$ cat src/rtl/ec1_controller.sv
// EC-1 control unit: Moore fetch/decode/execute FSM driving the accumulator datapath,
// with Enter-key rising-edge detection for the IN instruction.
module ec1_controller (
  input  logic       clk,
  input  logic       reset,
  input  logic       Enter,
  input  logic [2:0] IR7_5,
  input  logic       A,
  output logic       IRload,
  output logic       PCload,
  output logic       JNZmux,
  output logic       INmux,
  output logic       Aload,
  output logic       OutE,
  output logic       Halt,
  output logic [2:0] state
);

  typedef enum logic [2:0] {
    S_START  = 3'b000,
    S_FETCH  = 3'b001,
    S_DECODE = 3'b010,
    S_INPUT  = 3'b011,
    S_OUTPUT = 3'b100,
    S_DEC    = 3'b101,
    S_JNZ    = 3'b110,
    S_HALT   = 3'b111
  } state_t;

  state_t state_reg, state_next;
  logic   enter_q_reg;
  logic   enter_edge;

  // A key already down on entry to INPUT shows no edge, so it must be re-pressed.
  assign enter_edge = Enter & ~enter_q_reg;

  always_ff @(posedge clk) begin
    if (reset) begin
      state_reg   <= S_START;
      enter_q_reg <= 1'b0;
    end else begin
      state_reg   <= state_next;
      enter_q_reg <= Enter;
    end
  end

  always_comb begin
    state_next = state_reg;
    IRload     = 1'b0;
    PCload     = 1'b0;
    JNZmux     = 1'b0;
    INmux      = 1'b0;
    Aload      = 1'b0;
    OutE       = 1'b0;
    Halt       = 1'b0;
    unique case (state_reg)
      S_START: state_next = S_FETCH;
      S_FETCH: begin
        IRload     = 1'b1;
        PCload     = 1'b1;
        state_next = S_DECODE;
      end
      S_DECODE: begin
        unique case (IR7_5)
          3'b000:  state_next = S_INPUT;
          3'b001:  state_next = S_OUTPUT;
          3'b010:  state_next = S_DEC;
          3'b011:  state_next = S_JNZ;
          default: state_next = S_HALT;
        endcase
      end
      S_INPUT: begin
        INmux = 1'b1;
        Aload = enter_edge;
        if (enter_edge) state_next = S_FETCH;
      end
      S_OUTPUT: begin
        OutE       = 1'b1;
        state_next = S_FETCH;
      end
      S_DEC: begin
        Aload      = 1'b1;
        state_next = S_FETCH;
      end
      S_JNZ: begin
        // Zero accumulator leaves the already-incremented PC in place.
        JNZmux     = 1'b1;
        PCload     = ~A;
        state_next = S_FETCH;
      end
      S_HALT: begin
        Halt = 1'b1;
        OutE = 1'b1;
      end
      default: state_next = S_START;
    endcase
  end

  assign state = state_reg;

endmodule

$ cat config.mk
export PLATFORM = asap7
export DESIGN_NAME = ec1_controller
export DESIGN_NICKNAME = d
export VERILOG_FILES = /design/src/rtl/ec1_controller.sv
export SDC_FILE = /design/constraint.sdc
export NUM_CORES = 1
export LEC_CHECK = 0
export BUFFER_PORTS_ARGS = -buffer_cell BUFx2_ASAP7_75t_R
export CAP_MARGIN = 15
export CORE_AREA = 1.5 1.5 5.6 5.8
export CORNER = BC
export CTS_BUF_LIST = BUFx2_ASAP7_75t_R BUFx4_ASAP7_75t_R BUFx8_ASAP7_75t_R
export DETAILED_ROUTE_END_ITERATION = 8
export DIE_AREA = 0 0 7.1 7.3
export GPL_TIMING_DRIVEN = 1
export SYNTH_ARGS = -nofsm -noshare
export SYNTH_HDL_FRONTEND = slang
export SYNTH_SLANG_ARGS = --single-unit
$ cat constraint.sdc
# times in ps, capacitances in fF
create_clock -name clk -period 170 [get_ports clk]
set_clock_uncertainty 15 [all_clocks]
set_input_delay 8.5 -clock clk [delete_from_list [all_inputs] [get_ports clk]]
set_output_delay 8.5 -clock clk [all_outputs]
set_load 1 [all_outputs]
$ cat asap7_excerpts/config.mk
# Some lines of asap7/config.mk
# A value set with ?= is a default, which the design's own settings replace.
export DONT_USE_CELLS          = *x1p*_ASAP7* *xp*_ASAP7*
export DONT_USE_CELLS          += SDF* ICG*
export IO_PLACER_H             ?= M4
export IO_PLACER_V             ?= M5
export MIN_ROUTING_LAYER       ?= M2
export MIN_CLK_ROUTING_LAYER   ?= M4
export MAX_ROUTING_LAYER       ?= M7
$ cat asap7_excerpts/tech.lef
# Some lines of asap7/lef/asap7_tech_1x_201209.lef
LAYER M2
  TYPE ROUTING ;
  DIRECTION HORIZONTAL ;
  WIDTH 0.018 ;
  PITCH 0.045 0.036 ;
END M2
LAYER M3
  TYPE ROUTING ;
  DIRECTION VERTICAL ;
  PITCH 0.036 ;
  WIDTH 0.018 ;
END M3
LAYER M4
  TYPE ROUTING ;
  DIRECTION HORIZONTAL ;
  PITCH 0.048 ;
  WIDTH 0.024 ;
END M4
LAYER M5
  TYPE ROUTING ;
  DIRECTION VERTICAL ;
  PITCH 0.048 ;
  WIDTH 0.024 ;
END M5
LAYER M6
  TYPE ROUTING ;
  DIRECTION HORIZONTAL ;
  PITCH 0.064 ;
  WIDTH 0.032 ;
END M6
LAYER M7
  TYPE ROUTING ;
  DIRECTION VERTICAL ;
  PITCH 0.064 ;
  WIDTH 0.032 ;
  TYPE ROUTING ;
  DIRECTION VERTICAL ;
END M7
# Some lines of asap7/lef/asap7sc7p5t_28_R_1x_220121a.lef
SITE asap7sc7p5t
  CLASS CORE ;
  SIZE 0.054 BY 0.270 ;
END asap7sc7p5t
$ cat asap7_excerpts/setRC.tcl
# Some lines of asap7/setRC.tcl
# Resistance in kohm and capacitance in fF, per um of wire. Final timing uses extracted values instead.
set_layer_rc -layer M2 -resistance 4.62311E-02 -capacitance 1.84542E-01
set_layer_rc -layer M3 -resistance 3.63251E-02 -capacitance 1.53955E-01
set_layer_rc -layer M4 -resistance 2.03083E-02 -capacitance 1.89434E-01
set_layer_rc -layer M5 -resistance 1.93005E-02 -capacitance 1.71593E-01
set_layer_rc -layer M6 -resistance 1.18619E-02 -capacitance 1.76146E-01
set_layer_rc -layer M7 -resistance 1.25311E-02 -capacitance 1.47030E-01
set_wire_rc -signal -resistance 3.23151E-02 -capacitance 1.73323E-01
set_wire_rc -clock -resistance 5.13971E-02 -capacitance 1.44549E-01
$ cat asap7_excerpts/cells.lib
/* Excerpt of the cell library that the flow read, with its values unchanged. It holds, for a
   selection of cell families, the type with the most instances after synthesis of the first run.
   Some cells of the worst setup path after synthesis of the first run are included. Some of that
   path's arcs have their delay table, in full. Further tables are examples, with their first few
   index points only. All files have the units and conditions of the first. Everything else is left
   out. */
/* asap7/lib/NLDM/asap7sc7p5t_INVBUF_RVT_FF_nldm_220122.lib.gz */
library (asap7sc7p5t_INVBUF_RVT_FF_nldm_211120) {
  delay_model : table_lookup;
  capacitive_load_unit (1,ff);
  leakage_power_unit : "1pW";
  time_unit : "1ps";
  voltage_unit : "1V";
  nom_temperature : 0;
  nom_voltage : 0.77;
  operating_conditions (PVT_0P77V_0C) {
    process : 1;
    temperature : 0;
    voltage : 0.77;
  }
  lu_table_template (delay_template_7x7_x1) {
    variable_1 : input_net_transition;
    variable_2 : total_output_net_capacitance;
  }
  power_lut_template (power_template_7x7_x1) {
    variable_1 : input_transition_time;
    variable_2 : total_output_net_capacitance;
  }
  cell (BUFx6f_ASAP7_75t_R) {
    area : 0.1458;
    leakage_power () {
      value : 260.93;
    }
    pin (Y) {
      direction : output;
      function : "A";
      internal_power () {
        related_pin : "A";
        rise_power (power_template_7x7_x1) {
          index_1 ("5, 10");
          index_2 ("2.88, 5.76");
          values ( \
            "0.650243, 0.676812", \
            "0.634348, 0.659401" \
          );
        }
      }
    }
    pin (A) {
      direction : input;
      capacitance : 1.33316;
    }
  }
  cell (INVx1_ASAP7_75t_R) {
    area : 0.04374;
    leakage_power () {
      value : 32.6162;
    }
    pin (Y) {
      direction : output;
      function : "!A";
    }
    pin (A) {
      direction : input;
      capacitance : 0.683716;
    }
  }
  cell (INVx3_ASAP7_75t_R) {
    area : 0.0729;
    pin (Y) {
      direction : output;
      function : "!A";
      timing () {
        related_pin : "A";
        timing_sense : negative_unate;
        timing_type : combinational;
        cell_rise (delay_template_7x7_x1) {
          index_1 ("5, 10, 20, 40, 80, 160, 320");
          index_2 ("1.44, 2.88, 5.76, 11.52, 23.04, 46.08, 92.16");
          values ( \
            "4.33433, 5.65107, 8.23892, 13.3623, 23.5217, 43.7981, 84.3737", \
            "5.52383, 7.24391, 9.95335, 15.153, 25.1597, 45.4934, 86.1484", \
            "7.22276, 9.47072, 13.0249, 18.538, 28.7518, 48.9035, 89.4119", \
            "9.57215, 12.661, 17.4437, 24.6843, 35.7871, 55.9873, 96.3347", \
            "12.9264, 17.0005, 23.4641, 32.9358, 47.7739, 70.1984, 110.854", \
            "17.9092, 23.2924, 31.8372, 44.9038, 64.3855, 94.2093, 139.247", \
            "25.3584, 32.4478, 43.6872, 61.1956, 87.5443, 127.245, 186.824" \
          );
        }
      }
    }
    pin (A) {
      direction : input;
      capacitance : 1.95945;
    }
  }
}
/* asap7/lib/NLDM/asap7sc7p5t_SIMPLE_RVT_FF_nldm_211120.lib.gz */
library (asap7sc7p5t_SIMPLE_RVT_FF_nldm_250407) {
  lu_table_template (delay_template_7x7) {
    variable_1 : input_net_transition;
    variable_2 : total_output_net_capacitance;
  }
  cell (AND3x1_ASAP7_75t_R) {
    area : 0.08748;
    cell_leakage_power : 64.4823;
    leakage_power () {
      value : 64.4823;
    }
    pin (Y) {
      direction : output;
      function : "(A * B * C)";
    }
    pin (A) {
      direction : input;
      capacitance : 0.653322;
    }
    pin (B) {
      direction : input;
      capacitance : 0.612447;
    }
    pin (C) {
      direction : input;
      capacitance : 0.645417;
    }
  }
  cell (AND5x1_ASAP7_75t_R) {
    area : 0.11664;
    pin (Y) {
      direction : output;
      function : "(A * B * C * D * E)";
      timing () {
        related_pin : "A";
        timing_sense : positive_unate;
        timing_type : combinational;
        cell_rise (delay_template_7x7) {
          index_1 ("5, 10, 20, 40, 80, 160, 320");
          index_2 ("5.76, 11.52, 23.04, 46.08, 92.16, 184.32, 368.64");
          values ( \
            "38.6892, 54.6222, 85.0969, 145.534, 266.199, 507.501, 990.003", \
            "39.8409, 55.7626, 86.2516, 146.653, 267.352, 508.596, 991.169", \
            "42.3615, 58.2987, 88.7789, 149.186, 269.886, 511.133, 993.703", \
            "46.6316, 62.6199, 93.1174, 153.531, 274.185, 515.468, 998.032", \
            "52.1097, 68.4059, 99.1352, 159.585, 280.261, 521.558, 1004", \
            "59.9927, 76.1255, 107.009, 167.914, 288.579, 529.832, 1012.34", \
            "71.4685, 87.565, 118.273, 179.105, 300.341, 541.629, 1024.17" \
          );
        }
      }
    }
    pin (A) {
      direction : input;
      capacitance : 0.565781;
    }
    pin (B) {
      direction : input;
      capacitance : 0.521039;
    }
    pin (C) {
      direction : input;
      capacitance : 0.519626;
    }
    pin (D) {
      direction : input;
      capacitance : 0.519304;
    }
    pin (E) {
      direction : input;
      capacitance : 0.560405;
    }
  }
  cell (NAND2x1_ASAP7_75t_R) {
    area : 0.08748;
    cell_leakage_power : 73.0228;
    leakage_power () {
      value : 73.0228;
    }
    pin (Y) {
      direction : output;
      function : "(!A) + (!B)";
    }
    pin (A) {
      direction : input;
      capacitance : 1.07898;
    }
    pin (B) {
      direction : input;
      capacitance : 1.08055;
    }
  }
  cell (NOR3x2_ASAP7_75t_R) {
    area : 0.2916;
    pin (Y) {
      direction : output;
      function : "(!A * !B * !C)";
      timing () {
        related_pin : "C";
        timing_sense : negative_unate;
        timing_type : combinational;
        cell_fall (delay_template_7x7) {
          index_1 ("5, 10, 20, 40, 80, 160, 320");
          index_2 ("1.44, 2.88, 5.76, 11.52, 23.04, 46.08, 92.16");
          values ( \
            "9.5658, 11.486, 15.128, 22.1304, 35.822, 62.924, 117.016", \
            "11.0577, 12.9944, 16.6526, 23.6663, 37.3771, 64.5186, 118.567", \
            "14.0305, 16.0939, 19.7973, 26.8468, 40.5748, 67.7164, 121.797", \
            "18.3537, 20.9608, 25.5269, 33.2368, 47.0577, 74.1546, 128.262", \
            "24.3578, 27.6612, 33.521, 43.4611, 59.6897, 87.2028, 141.247", \
            "32.8107, 37.0689, 44.5721, 57.4603, 78.4954, 112.044, 167.407", \
            "45.5188, 50.8905, 60.3829, 76.9221, 104.347, 147.966, 216.319" \
          );
        }
      }
    }
    pin (A) {
      direction : input;
      capacitance : 2.90047;
    }
    pin (B) {
      direction : input;
      capacitance : 2.83544;
    }
    pin (C) {
      direction : input;
      capacitance : 2.63188;
    }
  }
}
/* asap7/lib/NLDM/asap7sc7p5t_SEQ_RVT_FF_nldm_220123.lib */
library (asap7sc7p5t_SEQ_RVT_FF_nldm_220123) {
  power_lut_template (passive_power_template_7x1) {
    variable_1 : input_transition_time;
  }
  cell (DFFHQNx1_ASAP7_75t_R) {
    area : 0.2916;
    leakage_power () {
      value : 150.698;
    }
    pin (QN) {
      direction : output;
      function : "IQN";
    }
    pin (CLK) {
      direction : input;
      capacitance : 0.52201;
      internal_power () {
        when : "(!D * !QN)";
        fall_power (passive_power_template_7x1) {
          index_1 ("5, 10");
          values ( \
            "0.729938, 0.724046" \
          );
        }
      }
    }
    pin (D) {
      direction : input;
      capacitance : 0.62135;
    }
    ff (IQN,IQNN) {
      clocked_on : "CLK";
      next_state : "!D";
    }
  }
}
* The excerpt's cells in the synthesized netlist of the first run
Cells by type:
- DFFHQNx1 | count 4, area 1.166 um2
- AND3x1 | count 3, area 0.262 um2
- NAND2x1 | count 3, area 0.262 um2
- INVx1 | count 3, area 0.131 um2
- BUFx6f | count 2, area 0.292 um2
- NOR3x2 | count 1, area 0.292 um2
- AND5x1 | count 1, area 0.117 um2
- INVx3 | count 1, area 0.073 um2
- other types (14) | count 16, area 1.822 um2
- total | count 34, area 4.418 um2

* Cell delays on the worst setup path before layout of the first run
No wires, ideal clock.
Launch: kind register to register, clock arrival at the launching flip-flop 0.0 ps
Arcs:
- DFFHQNx1 | arc CLK->QN, edges rise->fall, input transition 0.0 ps, fanout 4, load capacitance 4.74 fF, cell delay 45.8 ps, arrival at the output 45.8 ps
- INVx3 | arc A->Y, edges fall->rise, input transition 33.4 ps, fanout 8, load capacitance 6.34 fF, cell delay 16.7 ps, arrival at the output 62.4 ps
- AND5x1 | arc A->Y, edges rise->rise, input transition 20.6 ps, fanout 1, load capacitance 2.52 fF, cell delay 33.5 ps, arrival at the output 96.0 ps
- NOR3x2 | arc C->Y, edges rise->fall, input transition 23.1 ps, fanout 1, load capacitance 0.62 fF, cell delay 13.5 ps, arrival at the output 109.5 ps
End of the path: arrival 109.5 ps, data required time 143.3 ps, slack 33.9 ps

==> run_results.csv, run 1 <==
group,metric,value,unit
placed_design,dpl_cell_area,6.34,um2
logic_synthesis,synth-adder-area-share,0,%
drt,via_per_inst,4.45,
clocking,cts_sinks,4,
timing,grt_setup_unrepaired,"yes",
final_layout,drive_above_1_share,73.0,%
flow_run,maxCapViolCount,0,
final_layout,largest_register_ffs,3,
logic_synthesis,ys_seq_area_share,26.4,%
logic_synthesis,synth-simple-area-share,40.6,%
worst_setup_path,critPathRequiredTime,147,ps
logic_synthesis,synth_top_area_share,26.4,%
logic_synthesis,synth_cells,34,
logic_synthesis,synth_comb_area_leader,"simple AND/OR/NAND/NOR gates",
worst_setup_path,worstPathArrival,144,ps
power,swShare,31.0,%
timing,slew_violations,0,
logic_synthesis,yosysMostFrequentCell,"DFFHQNx1",
clocking,clk_pin_slew_worst_paths,8,ps
drt,firstDrtPassIters,1,
timing,setup_viol,0,
power,finalPower,145,uW
die,ioPinCount,17,
final_layout,multi_input_comb_area,2.67,um2
final_layout,antenna_cells,0,
logic_synthesis,synth_cell_type_count,22,
power,p_per_area,18900,nW/um2
placed_design,portBuffers,16,
logic_synthesis,ys_async_sr_fraction,0,%
clocking,cts_tree,"done",
power,peakVddDrop,4620,uV
power,seq_power_share,31.1,%
clocking,clock_latency,25,ps
power,pwr-share-comb,42.7,%
timing,finalHoldViolations,0,
logic_synthesis,synth_xor_area_share,7.26,%
die,core_area,16.4,um2
global_routing,track_usage,2.55,%
clocking,cts_max_path_buffers,2,
final_layout,seq_area,1.20,um2
final_layout,fillers,97,
logic_synthesis,synth.net_count,41,
timing,worstMarginPinSlew,33.9,ps
drt,wl,113,um
global_routing,grt_remaining_overflow,0,
outcome,status,"finished clean",
clocking,cts_buffers,3,
clocking,h-tree-depth,1,
power,p_clk_share,26.2,%
worst_hold_path,worstHoldPathType,"in2reg",
timing,finalCriticalPeriod,168,ps
final_layout,syn_to_final_growth,73.3,%
logic_synthesis,avgSynthCellArea,0.130,um2
drt,via_count,414,
power,p_leak,0.00510,uW
logic_synthesis,syn-cell-area,4.42,um2
die,die_y,7.30,um
worst_setup_path,crit_path_start_kind,"flip-flop",
logic_synthesis,ys.flop_type,"DFFHQNx1",
placed_design,dp_hpwl,87.5,um
drt,drt_iter0_markers,0,
global_routing,grt_pass1_vias,377,
global_routing,grt_pass1_wl,157,um
clocking,cts_root_buf,"BUFx2",
timing,relSlewSlack,89.4,%
logic_synthesis,ys_ff_latch,4,
logic_synthesis,synth_common_cells,"DFFHQNx1, AND3x1, INVx1, NAND2x1",
timing,fmax,5.97,GHz
drt,wl_per_cell,1.22,um
worst_setup_path,cp-end-kind,"output pin",
die,die-area,51.8,um2
global_routing,grt_max_degree,9,
logic_synthesis,synth_compound_area_share,9.90,%
worst_setup_path,timing_worst_setup_path_type,"reg2out",
placed_design,gp_congestion,0.463,
logic_synthesis,synth_top_area_cell,"DFFHQNx1",
power,internal-power,100,uW
final_layout,fin_nets,72,
die,initial_utilization,26.9,%
die,die-width,7.10,um
power,switching_power,44.8,uW
logic_synthesis,synth_area_leaders,"DFFHQNx1, BUFx6f, NOR3x2",
timing,fin_crit_sh,98.5,%
logic_synthesis,ys_warn_count,1,
final_layout,finalInstanceArea,7.65,um2
die,row_count,15,
drt,ant_nets,0,
drt,drc,0,
worst_setup_path,cp_max_fo,8,
power by group through the flow:
stage | logic (uW) | registers [uW] | clock network (uW)
after global routing | 64.3 | 45.2 | 40.3
final | 61.9 | 45.0 | 37.9
after detailed placement | 49.0 | 45.2 | 0
after CTS | 52.0 | 44.6 | 37.5
after global placement | 49.0 | 45.1 | 0
after floorplan | 37.9 | 44.6 | 0
per-stage QoR:
| step | cells | TNS [ps] | utilization [%] | setup WS (ps) | hold WS, ps |
|---|---|---|---|---|---|
| 2_1_floorplan | 34 | 0 | - | 33.9 | -11.1 |
| 3_3_place_gp | 80 | 0 | 38.7 | 26.2 | 6.74 |
| 3_5_place_dp | 80 | 0 | 38.7 | 25.0 | 6.68 |
| 4_1_cts | 88 | 0 | 42.4 | 0.403 | 2.72 |
| 5_1_grt | 93 | -2.28 | 46.7 | -1.18 | 2.94 |
| 6_report | 93 | 0 | 46.7 | 2.49 | 1.76 |
path summary, 6_finish.rpt:
| path | to | slack (ps) | cells past startpoint | startpoint |
|---|---|---|---|---|
| hold / removal | state[0] | 2 | 4 | reset |
| setup / recovery | PCload | 2 | 4 | state[1] |
| hold reg to reg | state[1] | 53 | 3 | enter_q_reg |
| setup reg to reg | state[1] | 31 | 4 | state[2] |
per-layer routing:
metal	track usage, %	vias to the layer above	part of all wire [%]	wire [um]
M7	0	-	0	0
M6	0	0	0	0
M5	2.04	0	7.1	8
M4	2.19	8	13	15
M3	4.04	27	39	44
M2	4.55	208	39	44
M1	-	171	-	-
cell type report:
type                            count  area share (%)
Tap cell                           30            11.4
Sequential cell                     4            15.6
Clock buffer                        3            2.86
Timing Repair Buffer               28            29.7
Multi-Input combinational cell     22            34.9
Inverter                            6            5.52
logic make-up after synthesis:
family | after synthesis
AOI/OAI and AO/OA | 4
DFF | 4
buffers and inverters | 8
and+or+nand+nor | 16
xor gates and xnor gates | 2
timing repair:
item,in CTS,in global routing
setup buffers,0,5
pin swaps,0,2
endpoints found under the setup margin,1,1
hold endpoints to repair,4,0
hold buffers,5,0
resized for setup,2,4
placed cells by master, fill, tap and decap left out:
cell type and count:
AND2x2 2, OR3x1 1, DFFHQNx1 2, DFFHQNx2 2
BUFx3 6, INVx3 2, BUFx2 23, AND3x2 1
NOR3x2 1, INVx1 3, AO32x1 1, XNOR2x2 1
AND3x4 2, AND4x1 2, AO21x2 1, OA21x2 1
NOR2x1 1, XOR2x2 1, AOI21x1 1, BUFx6f 2
AND5x1 1, INVx8 1, AND3x1 2, NAND2x1 3
critical path, cell delays in order (launching register included):
cell      delay [ps]
DFFHQNx2          49
INVx3             16
AND3x2            24
AO21x2            15
BUFx2             13
(Power assumes the default switching activity.)
==> run 2: changes to the inputs <==
--- a/config.mk
+++ b/config.mk
@@ -5,6 +5,7 @@
 export SDC_FILE = /design/constraint.sdc
 export NUM_CORES = 1
 export LEC_CHECK = 0
+export ABC_AREA = 1
 export BUFFER_PORTS_ARGS = -buffer_cell BUFx2_ASAP7_75t_R
 export CAP_MARGIN = 15
 export CORE_AREA = 1.5 1.5 5.6 5.8
==> run 2 against run 1 <==
Design area up 1.5%. Via count shrank 0.72%. Sequential share of layout area hardly changed. Combinational power shrank 10%. Sequential power rose by 12%. Non-clock buffer count down 1. Count of clock-buffer cells in the layout unchanged. Global-route usage down 0.071 points. Core utilization grew 0.71 points. Cell count rose by 6.5%. Flip-flop and latch count unchanged. First-iteration DRC count stayed put. Highest routed layer unchanged.
==> run_results.csv, run 2 <==
group,metric,value,unit
die,core_area,16.4,um2
drt,drt_iter0_markers,0,
global_routing,grt_remaining_overflow,0,
worst_setup_path,r2r_setup_slack,15,ps
clocking,cts_root_buf,"BUFx2",
final_layout,syn_to_final_growth,76.5,%
worst_hold_path,holdPathEnd,"state[2]",
final_layout,drive_above_1_share,65.2,%
die,die-width,7.10,um
clocking,cts_sinks,4,
drt,via_per_inst,4.15,
final_layout,multi_input_comb_area,2.86,um2
global_routing,grt_pass1_wl,153,um
worst_setup_path,crit_path_start_kind,"flip-flop",
timing,setup_ws,3.09,ps
clocking,cts_tree,"done",
worst_setup_path,r2r_cells,6,
die,die-area,51.8,um2
timing,worstMarginPinSlew,39.6,ps
logic_synthesis,synth_cells,39,
placed_design,portBuffers,16,
logic_synthesis,ys_warn_count,1,
timing,setup_viol,0,
timing,relSlewSlack,87.6,%
global_routing,track_usage,2.48,%
worst_hold_path,worstHoldPathCells,5,
clocking,cts_max_path_buffers,2,
placed_design,pre_cts_slack,16.8,ps
final_layout,fin_cells,99,
die,die_y,7.30,um
worst_setup_path,path_cells,"BUFx3 > AO21x1 > OA21x2 > BUFx2",
clocking,cts_buffers,3,
logic_synthesis,ys_async_sr_fraction,0,%
timing,grt_setup_unrepaired,"yes",
power,p_per_area,18400,nW/um2
worst_setup_path,critPathSlowestCell,"DFFHQNx2",
logic_synthesis,ys_seq_area_share,26.5,%
drt,firstDrtPassIters,1,
drt,wl_per_cell,0.990,um
final_layout,final_common_cell,"BUFx2",
timing,fmax,5.99,GHz
placed_design,dp_hpwl,85.1,um
logic_synthesis,synth_area_leaders,"DFFHQNx1, AOI21x1, NAND2x1",
timing,slew_violations,0,
final_layout,largest_register_ffs,3,
drt,via_count,411,
logic_synthesis,synth_common_cells,"INVx1, NAND2x1, AOI21x1, DFFHQNx1, NOR2x1",
logic_synthesis,synth.net_count,46,
clocking,clock_latency,25,ps
final_layout,antenna_cells,0,
worst_setup_path,rr_startpoint,"state[1]",
worst_hold_path,worstHoldPathType,"in2reg",
worst_setup_path,timing_worst_setup_path_type,"reg2out",
timing,finalHoldViolations,0,
placed_design,gp_congestion,0.466,
worst_setup_path,cp_max_fo,3,
logic_synthesis,syn-cell-area,4.40,um2
drt,drc,0,
worst_setup_path,slowest_delay,49,ps
logic_synthesis,yosysMostFrequentCell,"INVx1",
outcome,status,"finished clean",
timing,fin_setup_tns,0,ps
global_routing,grt_max_degree,6,
global_routing,grt_pass1_vias,404,
die,ioPinCount,17,
drt,wl,98,um
power,p_leak,0.00459,uW
worst_hold_path,holdCritStartpoint,"IR7_5[2]",
die,initial_utilization,26.8,%
die,row_count,15,
worst_setup_path,critPathRequiredTime,147,ps
logic_synthesis,synth_cell_type_count,18,
final_layout,seq_area,1.21,um2
logic_synthesis,avgSynthCellArea,0.113,um2
timing,finalCriticalPeriod,167,ps
logic_synthesis,ys_ff_latch,4,
final_layout,fin_nets,78,
worst_setup_path,timing.rr.end,"state[1]",
worst_setup_path,cp-end-kind,"output pin",
logic_synthesis,synth_top_area_share,26.5,%
placed_design,place_inst,87,
clocking,clk_pin_slew_worst_paths,7,ps
logic_synthesis,ys.flop_type,"DFFHQNx1",
timing,fin_crit_sh,98.2,%
final_layout,fillers,102,
logic_synthesis,synth_top_area_cell,"DFFHQNx1",
clocking,h-tree-depth,1,
worst_setup_path,worstPathArrival,143,ps
power,peakVddDrop,3850,uV
final_layout,most-common-layout-cells,"BUFx2, INVx1, NAND2x1, BUFx3, AOI21x1",
drt,ant_nets,0,
flow_run,maxCapViolCount,0,
run 2: cell types whose count changed in the layout (fill, tap and decap cells not counted), sizes merged, moves of 2 or more:
| cell | before | now |
|---|---|---|
| AOI21 | 1 | 4 |
| AND3 | 5 | 1 |
| NAND2 | 3 | 6 |
| OAI21 | 0 | 2 |
| INV | 6 | 10 |
| NOR2 | 1 | 5 |
| AND4 | 2 | 0 |
run 2: timing repair:
| action | in CTS | in global routing |
|---|---|---|
| pin swaps | 1 | 1 |
| hold buffers | 7 | 0 |
| setup buffers | 0 | 2 |
| setup endpoints to repair | 3 | 2 |
| endpoints found under the hold margin | 4 | 0 |
| gates resized for setup | 3 | 3 |
run 2: worst max path at each step:
| stage | startpoint | end | slack (ps) |
|---|---|---|---|
| after floorplan | state[0] | state[1] | 25 |
| after CTS | state[0] | Aload | 0.9 |
| after detailed placement | state[0] | Aload | 17 |
| after global placement | state[0] | Aload | 18 |
| final | state[2] | Aload | 3 |
| after global routing | state[2] | Aload | -0.4 |
run 2: kinds of logic (layout without fill, tap and decap cells):
| family | after synthesis | after routing | synth area share [%] |
|---|---|---|---|
| and+or+nand+nor | 15 | 15 | 34.1 |
| buffers and inverters | 10 | 40 | 12.9 |
| DFF | 4 | 4 | 26.5 |
| AOI/OAI and AO/OA | 10 | 10 | 26.5 |
run 2: where the power goes:
part	internal, uW	switching [uW]	leakage [uW]
registers	41.6	8.86	0.000763
clock network	23.2	13.8	0.000130
logic	28.9	26.7	0.00370
run 2: metrics by stage:
stage	util [%]	power, uW	cell area, um2	hold WS, ps
CTS	45.3	138	7.44	0.217
finish	47.4	143	7.77	1.85
global route	47.4	148	7.77	3.60
floorplan	-	77.2	4.40	-11.8
detailed placement	40.4	96.0	6.62	5.90
global placement	40.4	95.7	6.62	5.98
run 2: final cells by class:
cell class | instances | share of cell area [%]
Timing Repair Buffer | 27 | 26.3
Sequential cell | 4 | 15.6
Tap cell | 30 | 11.3
Multi-Input combinational cell | 25 | 36.8
Inverter | 10 | 7.32
Clock buffer | 3 | 2.81
run 2: metal layers:
metal	track usage, %	vias to the layer above	wire, um
M4	1.78	9	9
M1	-	180	-
M5	1.61	0	5
M7	0	-	0
M6	0	0	0
M3	4.48	21	44
M2	4.41	201	39
run 2: worst max-delay path: cells and delay by family, from the launching register on:
family / cells / cell delay [ps]
AOI/OAI and AO/OA: 2 / 35
buffers and inverters: 2 / 34
DFF: 1 / 49
==> run 3: changes to the inputs <==
==> constraint.sdc (replaced) <==
# times in ps, capacitances in fF
create_clock -name clk -period 170 [get_ports clk]
set_clock_uncertainty 15 [all_clocks]
set_input_delay 8.5 -clock clk [delete_from_list [all_inputs] [get_ports clk]]
set_output_delay 8.5 -clock clk [all_outputs]
set_load 2 [all_outputs]
==> run 3 against run 2 <==
Cell count grew 3.0%. Sequential power is essentially flat. Combinational power grew 15%. Highest routed layer unchanged. Total power grew 5.8%. Non-clock buffer count grew 3. Flip-flop and latch count is the same.
==> run_results.csv, run 3 (synthesis gave the netlist of run 2 again) <==
group,metric,value,unit
final_layout,fin_nets,81,
global_routing,grt_pass1_vias,430,
global_routing,track_usage,2.67,%
worst_setup_path,worstPathArrival,143,ps
clocking,cts_sinks,4,
clocking,cts_max_path_buffers,2,
die,row_count,15,
placed_design,place_inst,87,
timing,finalHoldViolations,0,
die,die-area,51.8,um2
timing,grt_setup_unrepaired,"yes",
worst_setup_path,cp_max_fo,4,
final_layout,syn_to_final_growth,86.8,%
power,seq_power_share,33.4,%
final_layout,final_common_cell,"BUFx2",
timing,slew_violations,0,
final_layout,most-common-layout-cells,"BUFx2, BUFx3, INVx1",
power,switching_power,53.7,uW
power,p_clk_share,24.5,%
worst_setup_path,cp-startpoint,"state[1]",
timing,whs,2.09,ps
timing,fmax,6.00,GHz
timing,relSlewSlack,87.9,%
die,core_area,16.4,um2
flow_run,maxCapViolCount,0,
drt,wl,101,um
worst_setup_path,crit_path_start_kind,"flip-flop",
worst_setup_path,critPathRequiredTime,147,ps
worst_setup_path,rr_startpoint,"state[1]",
worst_setup_path,cp-end-kind,"output pin",
die,die-width,7.10,um
power,p_per_area,18400,nW/um2
final_layout,finalInstanceArea,8.22,um2
drt,ant_nets,0,
placed_design,dpl_cell_area,6.62,um2
clocking,cts_tree,"done",
placed_design,portBuffers,16,
final_layout,antenna_cells,0,
drt,via_per_inst,4.00,
drt,firstDrtPassIters,2,
timing,finalCriticalPeriod,167,ps
global_routing,grt_max_degree,6,
power,swShare,35.5,%
clocking,cts_buffers,3,
power,peakVddDrop,3230,uV
die,initial_utilization,26.8,%
final_layout,fin_cells,102,
drt,via_count,408,
final_layout,drive_above_1_share,68.1,%
clocking,h-tree-depth,1,
final_layout,largest_register_ffs,3,
clocking,clock_latency,25,ps
power,p_leak,0.00522,uW
placed_design,dp_hpwl,85.1,um
outcome,status,"finished clean",
final_layout,multi_input_comb_area,2.92,um2
die,ioPinCount,17,
worst_hold_path,holdCritStartpoint,"IR7_5[2]",
placed_design,gp_congestion,0.466,
drt,drc,0,
global_routing,grt_pass1_wl,166,um
timing,worstMarginPinSlew,38.9,ps
worst_hold_path,worstHoldPathType,"in2reg",
die,die_y,7.30,um
timing,setup_viol,0,
final_layout,fillers,111,
timing,fin_crit_sh,98.1,%
clocking,clk_pin_slew_worst_paths,7,ps
power,pwr-share-comb,42.1,%
final_layout,seq_area,1.21,um2
global_routing,grt_remaining_overflow,0,
drt,drt_iter0_markers,1,
drt,wl_per_cell,0.990,um
power,internal-power,97.7,uW
worst_setup_path,timing_worst_setup_path_type,"reg2out",
clocking,cts_root_buf,"BUFx2",
-- run 3: cell count changes in the layout (fill, tap and decap cells not counted), sizes merged --
cell  previous run  this run
BUF             30        33
-- run 3: layout make-up --
cell class              instances  area share (%)
multi-input cells              25            35.5
repair buffers                 30            29.6
flip-flops and latches          4            14.7
well taps                      30            10.6
inverters                      10            6.91
clock buffers                   3            2.66
-- run 3: critical path, cell delays in order, from the launching register on --
cell and delay, ps:
DFFHQNx2 56, NAND3x2 20, INVx2 9, AO21x2 19
BUFx3 13
-- run 3: metrics by stage --
step           setup TNS [ps]  setup WS [ps]  total power, uW  util (%)
2_1_floorplan               0           25.0             80.1         -
3_3_place_gp                0           16.5             98.7      40.4
3_5_place_dp                0           14.3             99.0      40.4
4_1_cts                     0          0.957              147      48.1
5_1_grt                -0.773         -0.469              157      50.1
6_report                    0           3.20              151      50.1
-- run 3: metal layers --
metal  vias to the layer above  wire, um  part of all wire [%]  global-route usage (%)
M4                           9         9                   8.9                    1.62
M2                         193        40                    40                    4.62
M3                          21        44                    44                    5.04
M5                           0         6                   5.9                    1.95
M7                           -         0                     0                       0
M1                         185         -                     -                       -
M6                           0         0                     0                       0
-- run 3: timing repair --
item                                    4_1_cts  5_1_grt
endpoints found under the setup margin        3        3
setup buffers                                 2        2
pin swaps                                     0        5
resized for setup                             5        5
hold buffers                                  8        0
hold endpoints to repair                      4        0
-- run 3: final timing paths --
kind | end | slack (ps) | depth (start not counted)
setup / recovery | PCload | 3 | 4
hold / removal | state[2] | 2 | 5
setup reg to reg | state[1] | 5 | 7
hold reg to reg | state[0] | 47 | 3
-- run 3: power groups by stage --
stage	Clock [uW]	Sequential (uW)	Combinational, uW
after floorplan	0	48.6	31.5
after global placement	0	48.2	50.5
after detailed placement	0	48.3	50.7
after CTS	37.4	50.4	59.1
after global routing	39.1	51.0	66.7
final	37.2	50.6	63.7
